<file path="src/rtl/instr_encoder_loader.sv">
// instr_encoder_loader: assembles RV32I words from field tuples and writes
// them to sequential instruction-memory word addresses.
// Optional feature macro: PAD_NOP_EN (pad unwritten words with NOP_WORD).
module instr_encoder_loader #(
    parameter int unsigned AW       = 6,
    parameter logic [31:0] NOP_WORD = 32'h0000_0013
) (
    input  logic          clk,
    input  logic          rst_n,
    input  logic          start,
    input  logic          in_valid,
    output logic          in_ready,
    input  logic          in_last,
    input  logic [2:0]    cls,
    input  logic [4:0]    rd,
    input  logic [4:0]    rs1,
    input  logic [4:0]    rs2,
    input  logic [2:0]    funct3,
    input  logic          f7b5,
    input  logic [20:0]   imm,
    output logic          mem_we,
    output logic [AW-1:0] mem_addr,
    output logic [31:0]   mem_wdata,
    output logic          err,
    output logic          err_sticky,
    output logic          done,
    output logic [AW:0]   count
);

    localparam int unsigned CW = AW + 1;
    localparam logic [AW:0] DEPTH = {1'b1, {AW{1'b0}}};

    localparam logic [2:0] ClsLoad   = 3'b000;
    localparam logic [2:0] ClsStore  = 3'b001;
    localparam logic [2:0] ClsR      = 3'b010;
    localparam logic [2:0] ClsBranch = 3'b011;
    localparam logic [2:0] ClsJal    = 3'b100;
    localparam logic [2:0] ClsOpImm  = 3'b101;

`ifdef PAD_NOP_EN
    typedef enum logic [1:0] {IDLE = 2'd0, LOAD = 2'd1, PAD = 2'd2, DONE = 2'd3} stateT;
`else
    typedef enum logic [1:0] {IDLE = 2'd0, LOAD = 2'd1, DONE = 2'd3} stateT;
`endif

    stateT           stateQ, stateD;
    logic [AW:0]     countQ, countD;
    logic            lastPendQ, lastPendD;
    logic            memWeQ, memWeD;
    logic [AW-1:0]   memAddrQ, memAddrD;
    logic [31:0]     memWdataQ, memWdataD;
    logic            errQ, errD;
    logic            errStickyQ, errStickyD;
    logic            inReadyQ, inReadyD;
    logic            doneQ, doneD;

    logic [31:0]     encWord;
    logic            immOk;
    logic            fits12;
    logic            fits13;
    logic            accept;

    assign accept = in_valid && inReadyQ;

    // Field placement and immediate range check per instruction class.
    always_comb begin
        encWord = NOP_WORD;
        immOk   = 1'b0;
        fits12  = (imm[20:11] == {10{imm[11]}});
        fits13  = (imm[20:12] == {9{imm[12]}});
        case (cls)
            ClsLoad: begin
                encWord = {imm[11:0], rs1, 3'b010, rd, 7'b0000011};
                immOk   = fits12;
            end
            ClsStore: begin
                encWord = {imm[11:5], rs2, rs1, 3'b010, imm[4:0], 7'b0100011};
                immOk   = fits12;
            end
            ClsR: begin
                encWord = {1'b0, f7b5, 5'b00000, rs2, rs1, funct3, rd, 7'b0110011};
                immOk   = 1'b1;
            end
            ClsBranch: begin
                encWord = {imm[12], imm[10:5], rs2, rs1, 3'b000, imm[4:1], imm[11], 7'b1100011};
                immOk   = fits13 && !imm[0];
            end
            ClsJal: begin
                encWord = {imm[20], imm[10:1], imm[11], imm[19:12], rd, 7'b1101111};
                immOk   = !imm[0];
            end
            ClsOpImm: begin
                encWord = {imm[11:0], rs1, funct3, rd, 7'b0010011};
                immOk   = fits12;
            end
            default: begin
                encWord = NOP_WORD;
                immOk   = 1'b0;
            end
        endcase
    end

    // Next-state, write-port and status logic.
    always_comb begin
        stateD     = stateQ;
        countD     = countQ;
        lastPendD  = lastPendQ;
        memWeD     = 1'b0;
        memAddrD   = memAddrQ;
        memWdataD  = memWdataQ;
        errD       = 1'b0;
        errStickyD = errStickyQ;
        case (stateQ)
            IDLE, DONE: begin
                if (start) begin
                    stateD     = LOAD;
                    countD     = '0;
                    lastPendD  = 1'b0;
                    errStickyD = 1'b0;
                end
            end
            LOAD: begin
                if (accept) begin
                    if (immOk) begin
                        memWeD    = 1'b1;
                        memAddrD  = countQ[AW-1:0];
                        memWdataD = encWord;
                        countD    = countQ + CW'(1);
                    end else begin
                        errD       = 1'b1;
                        errStickyD = 1'b1;
                    end
                    if (in_last) begin
`ifdef PAD_NOP_EN
                        // A load that ends full goes to DONE without padding.
                        if (countD < DEPTH) stateD = PAD;
                        else                lastPendD = 1'b1;
`else
                        lastPendD = 1'b1;
`endif
                    end
                end else if (lastPendQ || (countQ == DEPTH)) begin
                    stateD = DONE;
                end
            end
`ifdef PAD_NOP_EN
            PAD: begin
                if (countQ < DEPTH) begin
                    memWeD    = 1'b1;
                    memAddrD  = countQ[AW-1:0];
                    memWdataD = NOP_WORD;
                    countD    = countQ + CW'(1);
                end else begin
                    stateD = DONE;
                end
            end
`endif
            default: stateD = IDLE;
        endcase
        inReadyD = (stateD == LOAD) && !lastPendD && (countD < DEPTH);
        doneD    = (stateD == DONE);
    end

    // State and registered outputs.
    always_ff @(posedge clk or negedge rst_n) begin
        if (!rst_n) begin
            stateQ     <= IDLE;
            countQ     <= '0;
            lastPendQ  <= 1'b0;
            memWeQ     <= 1'b0;
            memAddrQ   <= '0;
            memWdataQ  <= '0;
            errQ       <= 1'b0;
            errStickyQ <= 1'b0;
            inReadyQ   <= 1'b0;
            doneQ      <= 1'b0;
        end else begin
            stateQ     <= stateD;
            countQ     <= countD;
            lastPendQ  <= lastPendD;
            memWeQ     <= memWeD;
            memAddrQ   <= memAddrD;
            memWdataQ  <= memWdataD;
            errQ       <= errD;
            errStickyQ <= errStickyD;
            inReadyQ   <= inReadyD;
            doneQ      <= doneD;
        end
    end

    assign in_ready   = inReadyQ;
    assign mem_we     = memWeQ;
    assign mem_addr   = memAddrQ;
    assign mem_wdata  = memWdataQ;
    assign err        = errQ;
    assign err_sticky = errStickyQ;
    assign done       = doneQ;
    assign count      = countQ;

endmodule

</file>
<file path="config.mk">
export PLATFORM = ihp-sg13g2
export DESIGN_NAME = instr_encoder_loader
export DESIGN_NICKNAME = d
export VERILOG_FILES = /design/src/rtl/instr_encoder_loader.sv
export SDC_FILE = /design/constraint.sdc
export NUM_CORES = 1
export LEC_CHECK = 0
export BUFFER_PORTS_ARGS = -buffer_cell sg13g2_buf_2
export CAP_MARGIN = 20
export CORE_MARGIN = 17
export CORE_UTILIZATION = 46
export DETAILED_ROUTE_END_ITERATION = 8
export PLACE_DENSITY = 0.82
export SYNTH_ARGS = -nofsm -noshare
export SYNTH_HDL_FRONTEND = slang
export SYNTH_SLANG_ARGS = --single-unit
</file>
<file path="constraint.sdc">
create_clock -name clk -period 1.1 [get_ports clk]
set_input_delay 0.055 -clock clk [delete_from_list [all_inputs] [get_ports clk]]
set_output_delay 0.055 -clock clk [all_outputs]
set_load 0.05 [all_outputs]
</file>
== Word-level counts from Yosys, hierarchy flattened ==
Index checks and enable logic that the tools add are counted.
Storage, ports and cells
  output and inout bits: 50
  logic and storage cells: 65
  input port bits: 48
  flip-flop bits (word level): 53
Cells by class
  equal/unequal tests: 15
  add/subtract/negate cells: 1
  reduce and logical (&&, ||, !) cells: 14
  muxes and demuxes: 24
  magnitude comparators: 1
Operators by type and width (number)
  32-bit case mux with 6 select lines: 1
  7-bit 2-to-1 mux: 3
  7-bit case mux with 2 select lines: 1
  1-bit 2-to-1 mux: 12
  9-bit equality test: 1
  8-bit equality test: 1
  7-bit by 1-bit adder with 7-bit output, second input constant: 1
  7-bit equality test, second input constant: 1
  7-bit < comparator, second input constant: 1
  3-bit by 2-bit equality test with 1-bit output, second input constant: 2
  3-bit equality test, second input constant: 2
  2-bit 2-to-1 mux: 3
  2-bit inequality test, second input constant: 3
  2-bit by 1-bit equality test with 1-bit output, second input constant: 2
  2-bit equality test, second input constant: 2
  1-bit logical AND: 4
  1-bit case mux with 2 select lines: 2
  1-bit case mux with 4 select lines: 1
  2-bit case mux with 2 select lines: 1
  4-bit AND reduction: 1
  3-bit by 1-bit equality test with 1-bit output, second input constant: 1
  3-bit logical NOT: 1
  3-bit AND reduction: 1
  3-bit OR reduction: 1
  other kinds (5): 6

== Depth between registers and ports, before layout ==
Gate-level depths: netlist of run 1.
  depth after elaboration: 8
  mapped depth: 10
  depth with buffers taken out: 7

== Worst setup path before layout of run 1 ==
OpenSTA, ideal clock, no wires.
  path kind: register -> register
  from: reg, netlist name done
  to: reg memAddrQ[3] (netlist: mem_addr[3])
  library setup time: 124 ps
  arrival: 1097 ps
  required time: 976 ps
  stages on the path, launching flop included: 8
  clock period less this slack: 1221 ps
  path slack: -121 ps
  path buffers: 2
  cells stage by stage: dfrbpq_1 > inv_1 > nand2_1 > nor2_1 > nor2b_2 > buf_8 > buf_16 > mux2_1
RTL lines
  end signal, assigned: RTL line 182  | memAddrQ <= memAddrD;
  end, declared: RTL line 50  | logic [AW-1:0] memAddrQ, memAddrD;

== Final worst setup path of run 1 ==
  from: in imm[17]
  to: reg inReadyQ (netlist: in_ready)
On the way
  cells in the longest elaborated chain, start to end: 8
  elaborated cells between the ends (all ways): 9
  classes of those cells: order compare: 1; eq/ne: 2; mux: 4; reduce/logical: 2
RTL lines
  start, declared: RTL line 20  | input logic [20:0] imm,
  8-bit equality test: RTL line 70  | fits13 = (imm[20:12] == {9{imm[12]}});
  1-bit logical AND: RTL line 86  | immOk = fits13 && !imm[0];
  1-bit case mux with 4 select lines (*): RTL line 71  | case (cls)
  7-bit 2-to-1 mux (*): RTL line 124  | if (immOk) begin
  7-bit 2-to-1 mux (*): RTL line 123  | if (accept) begin
  7-bit case mux with 2 select lines (*): RTL line 113  | case (stateQ)
  7-bit < comparator (*): RTL line 160  | inReadyD = (stateD == LOAD) && !lastPendD && (countD < DEPTH);
  1-bit logical AND (*): RTL line 160
  via inReadyD: RTL line 54  | logic inReadyQ, inReadyD;
  end signal, assigned: RTL line 186  | inReadyQ <= inReadyD;
  end, declared: RTL line 54
The timed path passes the listed nets; every way through them passes the cells marked *.
A chain may end at the register's enable or synchronous reset.

==> results.sh, run 1 <==
export IMPL_dieArea_mm2=0.0183
export IMPL_fin_nets=488
export IMPL_worstHoldStart="rs2[3]"
export IMPL_worstPathRequired_ns=1.20
export IMPL_timing_final_crit_share_pct=101
export IMPL_overflow=0
export IMPL_vdd_drop_max_v=0.0130
export IMPL_power_share_combinational_pct=38.2
export IMPL_tap_cells=0
export IMPL_muxShareOfSynthArea_pct=5.75
export IMPL_clock_sinks=50
export IMPL_yosys_area_top_type_share_pct=51.8
export IMPL_synthToLayoutAreaGrowth_pct=32.8
export IMPL_synth_warnings=1
export IMPL_status="finished with violations"
export IMPL_power_frac_clock_pct=10.3
export IMPL_initialDrtViolationCount=191
export IMPL_p_seq_share_pct=51.5
export IMPL_fin_worst_skew_ns=0.00807
export IMPL_antennaDiodeCount=0
export IMPL_synth_compound_area_share_pct=16.3
export IMPL_finalHoldViolations=0
export IMPL_grt_max_degree=9
export IMPL_antenna_left=0
export IMPL_avgSynthCellArea_um2=17.1
export IMPL_wl_per_cell_um=24.5
export IMPL_critPathLaunchType="input pin"
export IMPL_grt_pass1_vias=2623
export IMPL_coreArea_mm2=0.00991
export IMPL_grt_pass1_wl_um=16300
export IMPL_seq_area_frac_synth_pct=51.8
export IMPL_power_density_mw_per_mm2=1120
export IMPL_die_x_um=135
export IMPL_antenna_found_initial=0
export IMPL_layout_drive_gt1_share_pct=32.2
export IMPL_htreeDepth=3
export IMPL_synthFlopType="dfrbpq_1"
export IMPL_num_vias=2602
export IMPL_max_freq_ghz=0.904
export IMPL_path_clk_slew_ns=0.05
export IMPL_syn_num_nets=325
export IMPL_detail_route_first_pass_iterations=4
export IMPL_cts_root_buf="buf_4"
export IMPL_r2r_start="done"
export IMPL_grt_util_all_layers_pct=7.99
export IMPL_dp_slack_ns=-0.231
export IMPL_routabilityCongestion=0.517
export IMPL_cts_tree="built"
export IMPL_internal_power_mw=4.54
export IMPL_synthTopCellsByArea="dfrbpq_1, mux2_1, a21oi_1"
export IMPL_drc_errors=0
export IMPL_synth_most_common_cell="dfrbpq_1"
export IMPL_critPathMaxFanout=4
export IMPL_tightest_slew_ns=0.252
export IMPL_netSwitchingFraction_pct=35.3
export IMPL_placementRows=26
export IMPL_hp_class="input pin to flop"
export IMPL_yosysTopAreaCell="dfrbpq_1"
export IMPL_slew_viol_final=0
export IMPL_synth_seq_cells=50
export IMPL_ios=98
export IMPL_power_total_mw=7.02
export IMPL_max_cap_viol_count=0
export IMPL_start_util_pct=47.8
export IMPL_p_leak_nw=263
export IMPL_p_sw_mw=2.48
export IMPL_die_h_um=135
export IMPL_clk_latency_ns=0.23
export IMPL_viasPerCell=5.86
export IMPL_clockBufferDepth=2
export IMPL_crit_type="input pin to flop"
export IMPL_routed_wl_um=10900
export IMPL_tns_ns=-0.00608
export IMPL_finalCriticalPeriod_ns=1.11
export IMPL_critPathLaunch="imm[17]"
export IMPL_timing_final_ws_setup_ns=-0.00608
export IMPL_arrival_ns=1.21
export IMPL_yosys_area_share_simple_pct=19.0
export IMPL_yosysUniqueCellTypes=28
export IMPL_portBuffers=97
export IMPL_relSlewSlack_pct=90.0
export IMPL_setup_viol=1
export IMPL_synth_xor_area_share_pct=0
export IMPL_drv_fanout=0
export IMPL_synth_area_mm2=0.00473
export IMPL_netlist_instances=277
export IMPL_cts_buffers=9
export IMPL_dp_hpwl_um=8610
export IMPL_yosys_top_cells_count="dfrbpq_1, nor2_1, a21oi_1"
export IMPL_endpoint_kind="flop"
export IMPL_hold_slack_ns=0.0363
export IMPL_rsz0062_at_grt="yes"
export IMPL_violations="setup timing"
export IMPL_synth_comb_area_leader="simple AND/OR/NAND/NOR gates"
==> per-layer routing <==
| metal | wire [um] | track usage (%) | up-vias |
|---|---|---|---|
| Metal5 | 0 | 0 | - |
| Metal3 | 4420 | 11.7 | 86 |
| Metal1 | - | - | 1338 |
| Metal4 | 502 | 0.205 | 0 |
| Metal2 | 5940 | 21.2 | 1178 |
==> cells by family (layout without fill, tap and decap cells) <==
family	count (synthesis)	in the layout
simple gates	103	103
flops	50	50
compound gates	78	78
mux	15	15
buf+inv	31	198
==> worst paths after layout <==
| check | endpoint | slack (ns) | depth (start not counted) |
|---|---|---|---|
| worst min-delay path | mem_wdata[23] | 0.04 | 3 |
| min in group asynchronous | count[2] | 0.05 | 1 |
| worst max register to register | mem_wdata[10] | 0.06 | 8 |
| worst min register to register | mem_wdata[5] | 0.31 | 2 |
| max in group asynchronous | mem_wdata[14] | 0.69 | 3 |
| worst max-delay path | in_ready | -0.006 | 10 |
==> critical path, cell delays in order <==
cell	delay, ns
buf_2	0.06
nor4_2	0.15
nand2_1	0.10
nor4_2	0.11
a221oi_1	0.12
buf_2	0.12
buf_2	0.10
nor2_2	0.10
mux2_1	0.19
a21oi_1	0.09
==> area by class of cell <==
type                    count  area [um2]
clock buffers               9         131
clock inverters             6        32.7
fillers                   542        3620
inverters                  13        70.8
multi-input cells         196        1990
flip-flops and latches     50        2450
repair buffers            170        1600
==> state kept, by name, summed over array words and instances (netlist names) <==
name,cells
mem_wdata,30
count,7
mem_addr,6
done,1
err,1
err_sticky,1
in_ready,1
lastPendQ,1
mem_we,1
stateQ,1
==> per-stage QoR <==
step	util, %	instances	cell area [um2]
final	63.4	444	6280
after global routing	63.4	444	6280
after CTS	62.5	442	6200
after detailed placement	60.1	422	5950
after global placement	60.1	422	5950
after floorplan	-	277	4750
==> cell usage in the layout, fill, tap and decap left out <==
cell           count
dlygate4sd3_1      6
buf_2            109
nand2b_1          10
mux2_1            15
nor4_1             2
nor2_1            31
nor3_2             2
nor2_2             3
a221oi_1           2
nand3_1           14
buf_8              5
buf_4             14
a22oi_1           20
and2_1             4
a21o_1             5
nor2b_2            3
a21oi_1           29
nand4_1            1
buf_1             45
nand2_2            2
nor4_2             3
nor3_1             3
dfrbpq_2           2
or2_1              4
nand2_1           13
inv_1             19
dfrbpq_1          48
nor2b_1            4
nand3b_1           4
o21ai_1           22
==> timing repair <==
item,in CTS,in global routing
hold endpoints to repair,5,1
hold buffers,5,1
setup endpoints to repair,0,36
setup buffers,0,1
gates resized for setup,0,12
==> power groups by stage <==
stage,combinational (mW),clock (mW),sequential (mW)
after global routing,2.85,0.815,3.68
after floorplan,0.669,0,4.73
after global placement,2.61,0,3.64
final,2.68,0.724,3.62
after detailed placement,2.65,0,3.66
after CTS,2.67,0.741,3.63
Note: power is estimated with default switching activity, not from simulation.
==> run 2: changes to the inputs <==
--- a/config.mk
+++ b/config.mk
@@ -8,9 +8,10 @@
 export BUFFER_PORTS_ARGS = -buffer_cell sg13g2_buf_2
 export CAP_MARGIN = 20
 export CORE_MARGIN = 17
-export CORE_UTILIZATION = 46
+export CORE_UTILIZATION = 47
+export CTS_BUF_LIST = sg13g2_buf_2 sg13g2_buf_4 sg13g2_buf_8
 export DETAILED_ROUTE_END_ITERATION = 8
-export PLACE_DENSITY = 0.82
+export PLACE_DENSITY = 0.84
 export SYNTH_ARGS = -nofsm -noshare
 export SYNTH_HDL_FRONTEND = slang
 export SYNTH_SLANG_ARGS = --single-unit
==> results.sh, run 2 (synthesized netlist as in run 1, its figures left out) <==
export IMPL_status="finished clean"
export IMPL_grt_max_degree=9
export IMPL_routabilityCongestion=0.526
export IMPL_metal4_usage_pct=0.183
export IMPL_placementRows=26
export IMPL_initialDrtViolationCount=182
export IMPL_antenna_found_initial=0
export IMPL_detail_route_first_pass_iterations=4
export IMPL_max_freq_ghz=0.963
export IMPL_vdd_drop_max_v=0.00796
export IMPL_crit_type="flop to flop"
export IMPL_power_density_mw_per_mm2=1110
export IMPL_utilization_pct=64.4
export IMPL_final_common_cell="buf_2"
export IMPL_num_vias=2603
export IMPL_power_frac_clock_pct=10.2
export IMPL_hp_class="input pin to flop"
export IMPL_grt_busiest_layer="Metal2"
export IMPL_viasPerCell=5.81
export IMPL_tap_cells=0
export IMPL_htreeDepth=3
export IMPL_finalHoldViolations=0
export IMPL_start_util_pct=48.2
export IMPL_power_share_combinational_pct=38.4
export IMPL_portBuffers=97
export IMPL_cts_tree="built"
export IMPL_clock_sinks=50
export IMPL_p_sw_mw=2.48
export IMPL_p_seq_share_pct=51.4
export IMPL_dp_hpwl_um=8870
export IMPL_hold_slack_ns=0.0277
export IMPL_grt_pass1_vias=2612
export IMPL_internal_power_mw=4.56
export IMPL_largest_reg_flops=30
export IMPL_max_cap_viol_count=0
export IMPL_antennaDiodeCount=0
export IMPL_routed_wl_um=11100
export IMPL_path_clk_slew_ns=0.05
export IMPL_wl_per_cell_um=24.8
export IMPL_critPathLaunchType="flop"
export IMPL_rsz0062_at_grt="yes"
export IMPL_grt_util_all_layers_pct=8.38
export IMPL_fin_worst_skew_ns=0.00575
export IMPL_worstPathRequired_ns=1.19
export IMPL_coreArea_mm2=0.00981
export IMPL_drc_errors=0
export IMPL_tightest_slew_ns=0.285
export IMPL_finalCriticalPeriod_ns=1.04
export IMPL_grt_pass1_wl_um=17000
export IMPL_drv_fanout=0
export IMPL_use_metal3_pct=11.7
export IMPL_setup_viol=0
export IMPL_cts_buffers=9
export IMPL_antenna_left=0
export IMPL_relSlewSlack_pct=88.6
export IMPL_arrival_ns=1.13
export IMPL_fin_nets=492
export IMPL_layout_common_cells="buf_2, buf_1, dfrbpq_1"
export IMPL_synthToLayoutAreaGrowth_pct=33.6
export IMPL_dieArea_mm2=0.0180
export IMPL_critPathMaxFanout=8
export IMPL_die_x_um=134
export IMPL_netSwitchingFraction_pct=35.2
export IMPL_ios=98
export IMPL_die_h_um=134
export IMPL_cts_root_buf="buf_4"
export IMPL_layout_drive_gt1_share_pct=30.6
export IMPL_overflow=0
export IMPL_clockBufferDepth=2
export IMPL_p_leak_nw=257
export IMPL_clk_latency_ns=0.23
export IMPL_timing_final_crit_share_pct=94.4
export IMPL_slew_viol_final=0
export IMPL_endpoint_kind="flop"
export IMPL_metal2_usage_pct=23.0
## run 2: cell type report
class | instances | area, um2
Multi-Input combinational cell | 196 | 1980
Fill cell | 509 | 3490
Inverter | 13 | 76.2
Sequential cell | 50 | 2450
Timing Repair Buffer | 174 | 1650
Clock buffer | 9 | 131
Clock inverter | 6 | 32.7
## run 2: path summary, 6_finish.rpt
kind | cells past startpoint | endpoint | start | slack (ns)
min in group asynchronous | 1 | mem_wdata[3] | rst_n | 0.07
setup / recovery | 8 | mem_wdata[26] | done | 0.06
setup reg to reg | 8 | mem_wdata[26] | done | 0.06
hold / removal | 3 | mem_wdata[14] | funct3[2] | 0.03
max in group asynchronous | 3 | mem_wdata[31] | rst_n | 0.64
hold reg to reg | 2 | err_sticky | err_sticky | 0.29
## run 2: worst max-delay path: stages, from the launching register on
cell      delay [ns]
dfrbpq_2        0.21
inv_4           0.03
nand2_2         0.06
nor2_2          0.10
nor2b_2         0.15
buf_8           0.11
buf_8           0.08
nand3_1         0.09
o21ai_1         0.07
## run 2: what timing repair did
item,4_1_cts,5_1_grt
gates cloned,0,0
pin swaps,1,2
gates resized for setup,1,8
setup buffers,0,6
hold buffers,3,2
setup endpoints to repair,3,33
endpoints found under the hold margin,3,2
## run 2: layer usage
metal,wire length (um),vias up,part of all wire (%)
Metal5,0,-,0
Metal4,377,0,3.4
Metal3,4390,67,39
Metal2,6340,1189,57
Metal1,-,1347,-
## run 2: power groups by stage
stage / logic [mW] / registers, mW / clock network (mW)
floorplan: 0.669 / 4.73 / 0
global placement: 2.62 / 3.64 / 0
detailed placement: 2.67 / 3.66 / 0
CTS: 2.68 / 3.63 / 0.728
global route: 2.87 / 3.69 / 0.795
finish: 2.70 / 3.62 / 0.719
## run 2: per-stage QoR
stage / worst slack [ns] / std cells / setup TNS (ns) / instance area [um2] / power [mW]
after global placement: -0.136 / 422 / -2.80 / 5970 / 6.26
after detailed placement: -0.170 / 422 / -3.70 / 5970 / 6.32
after CTS: 0.00836 / 440 / 0 / 6190 / 7.04
final: 0.0621 / 448 / 0 / 6320 / 7.04
after floorplan: 0.00452 / 277 / 0 / 4750 / 5.40
after global routing: -0.00719 / 448 / -0.0112 / 6320 / 7.35
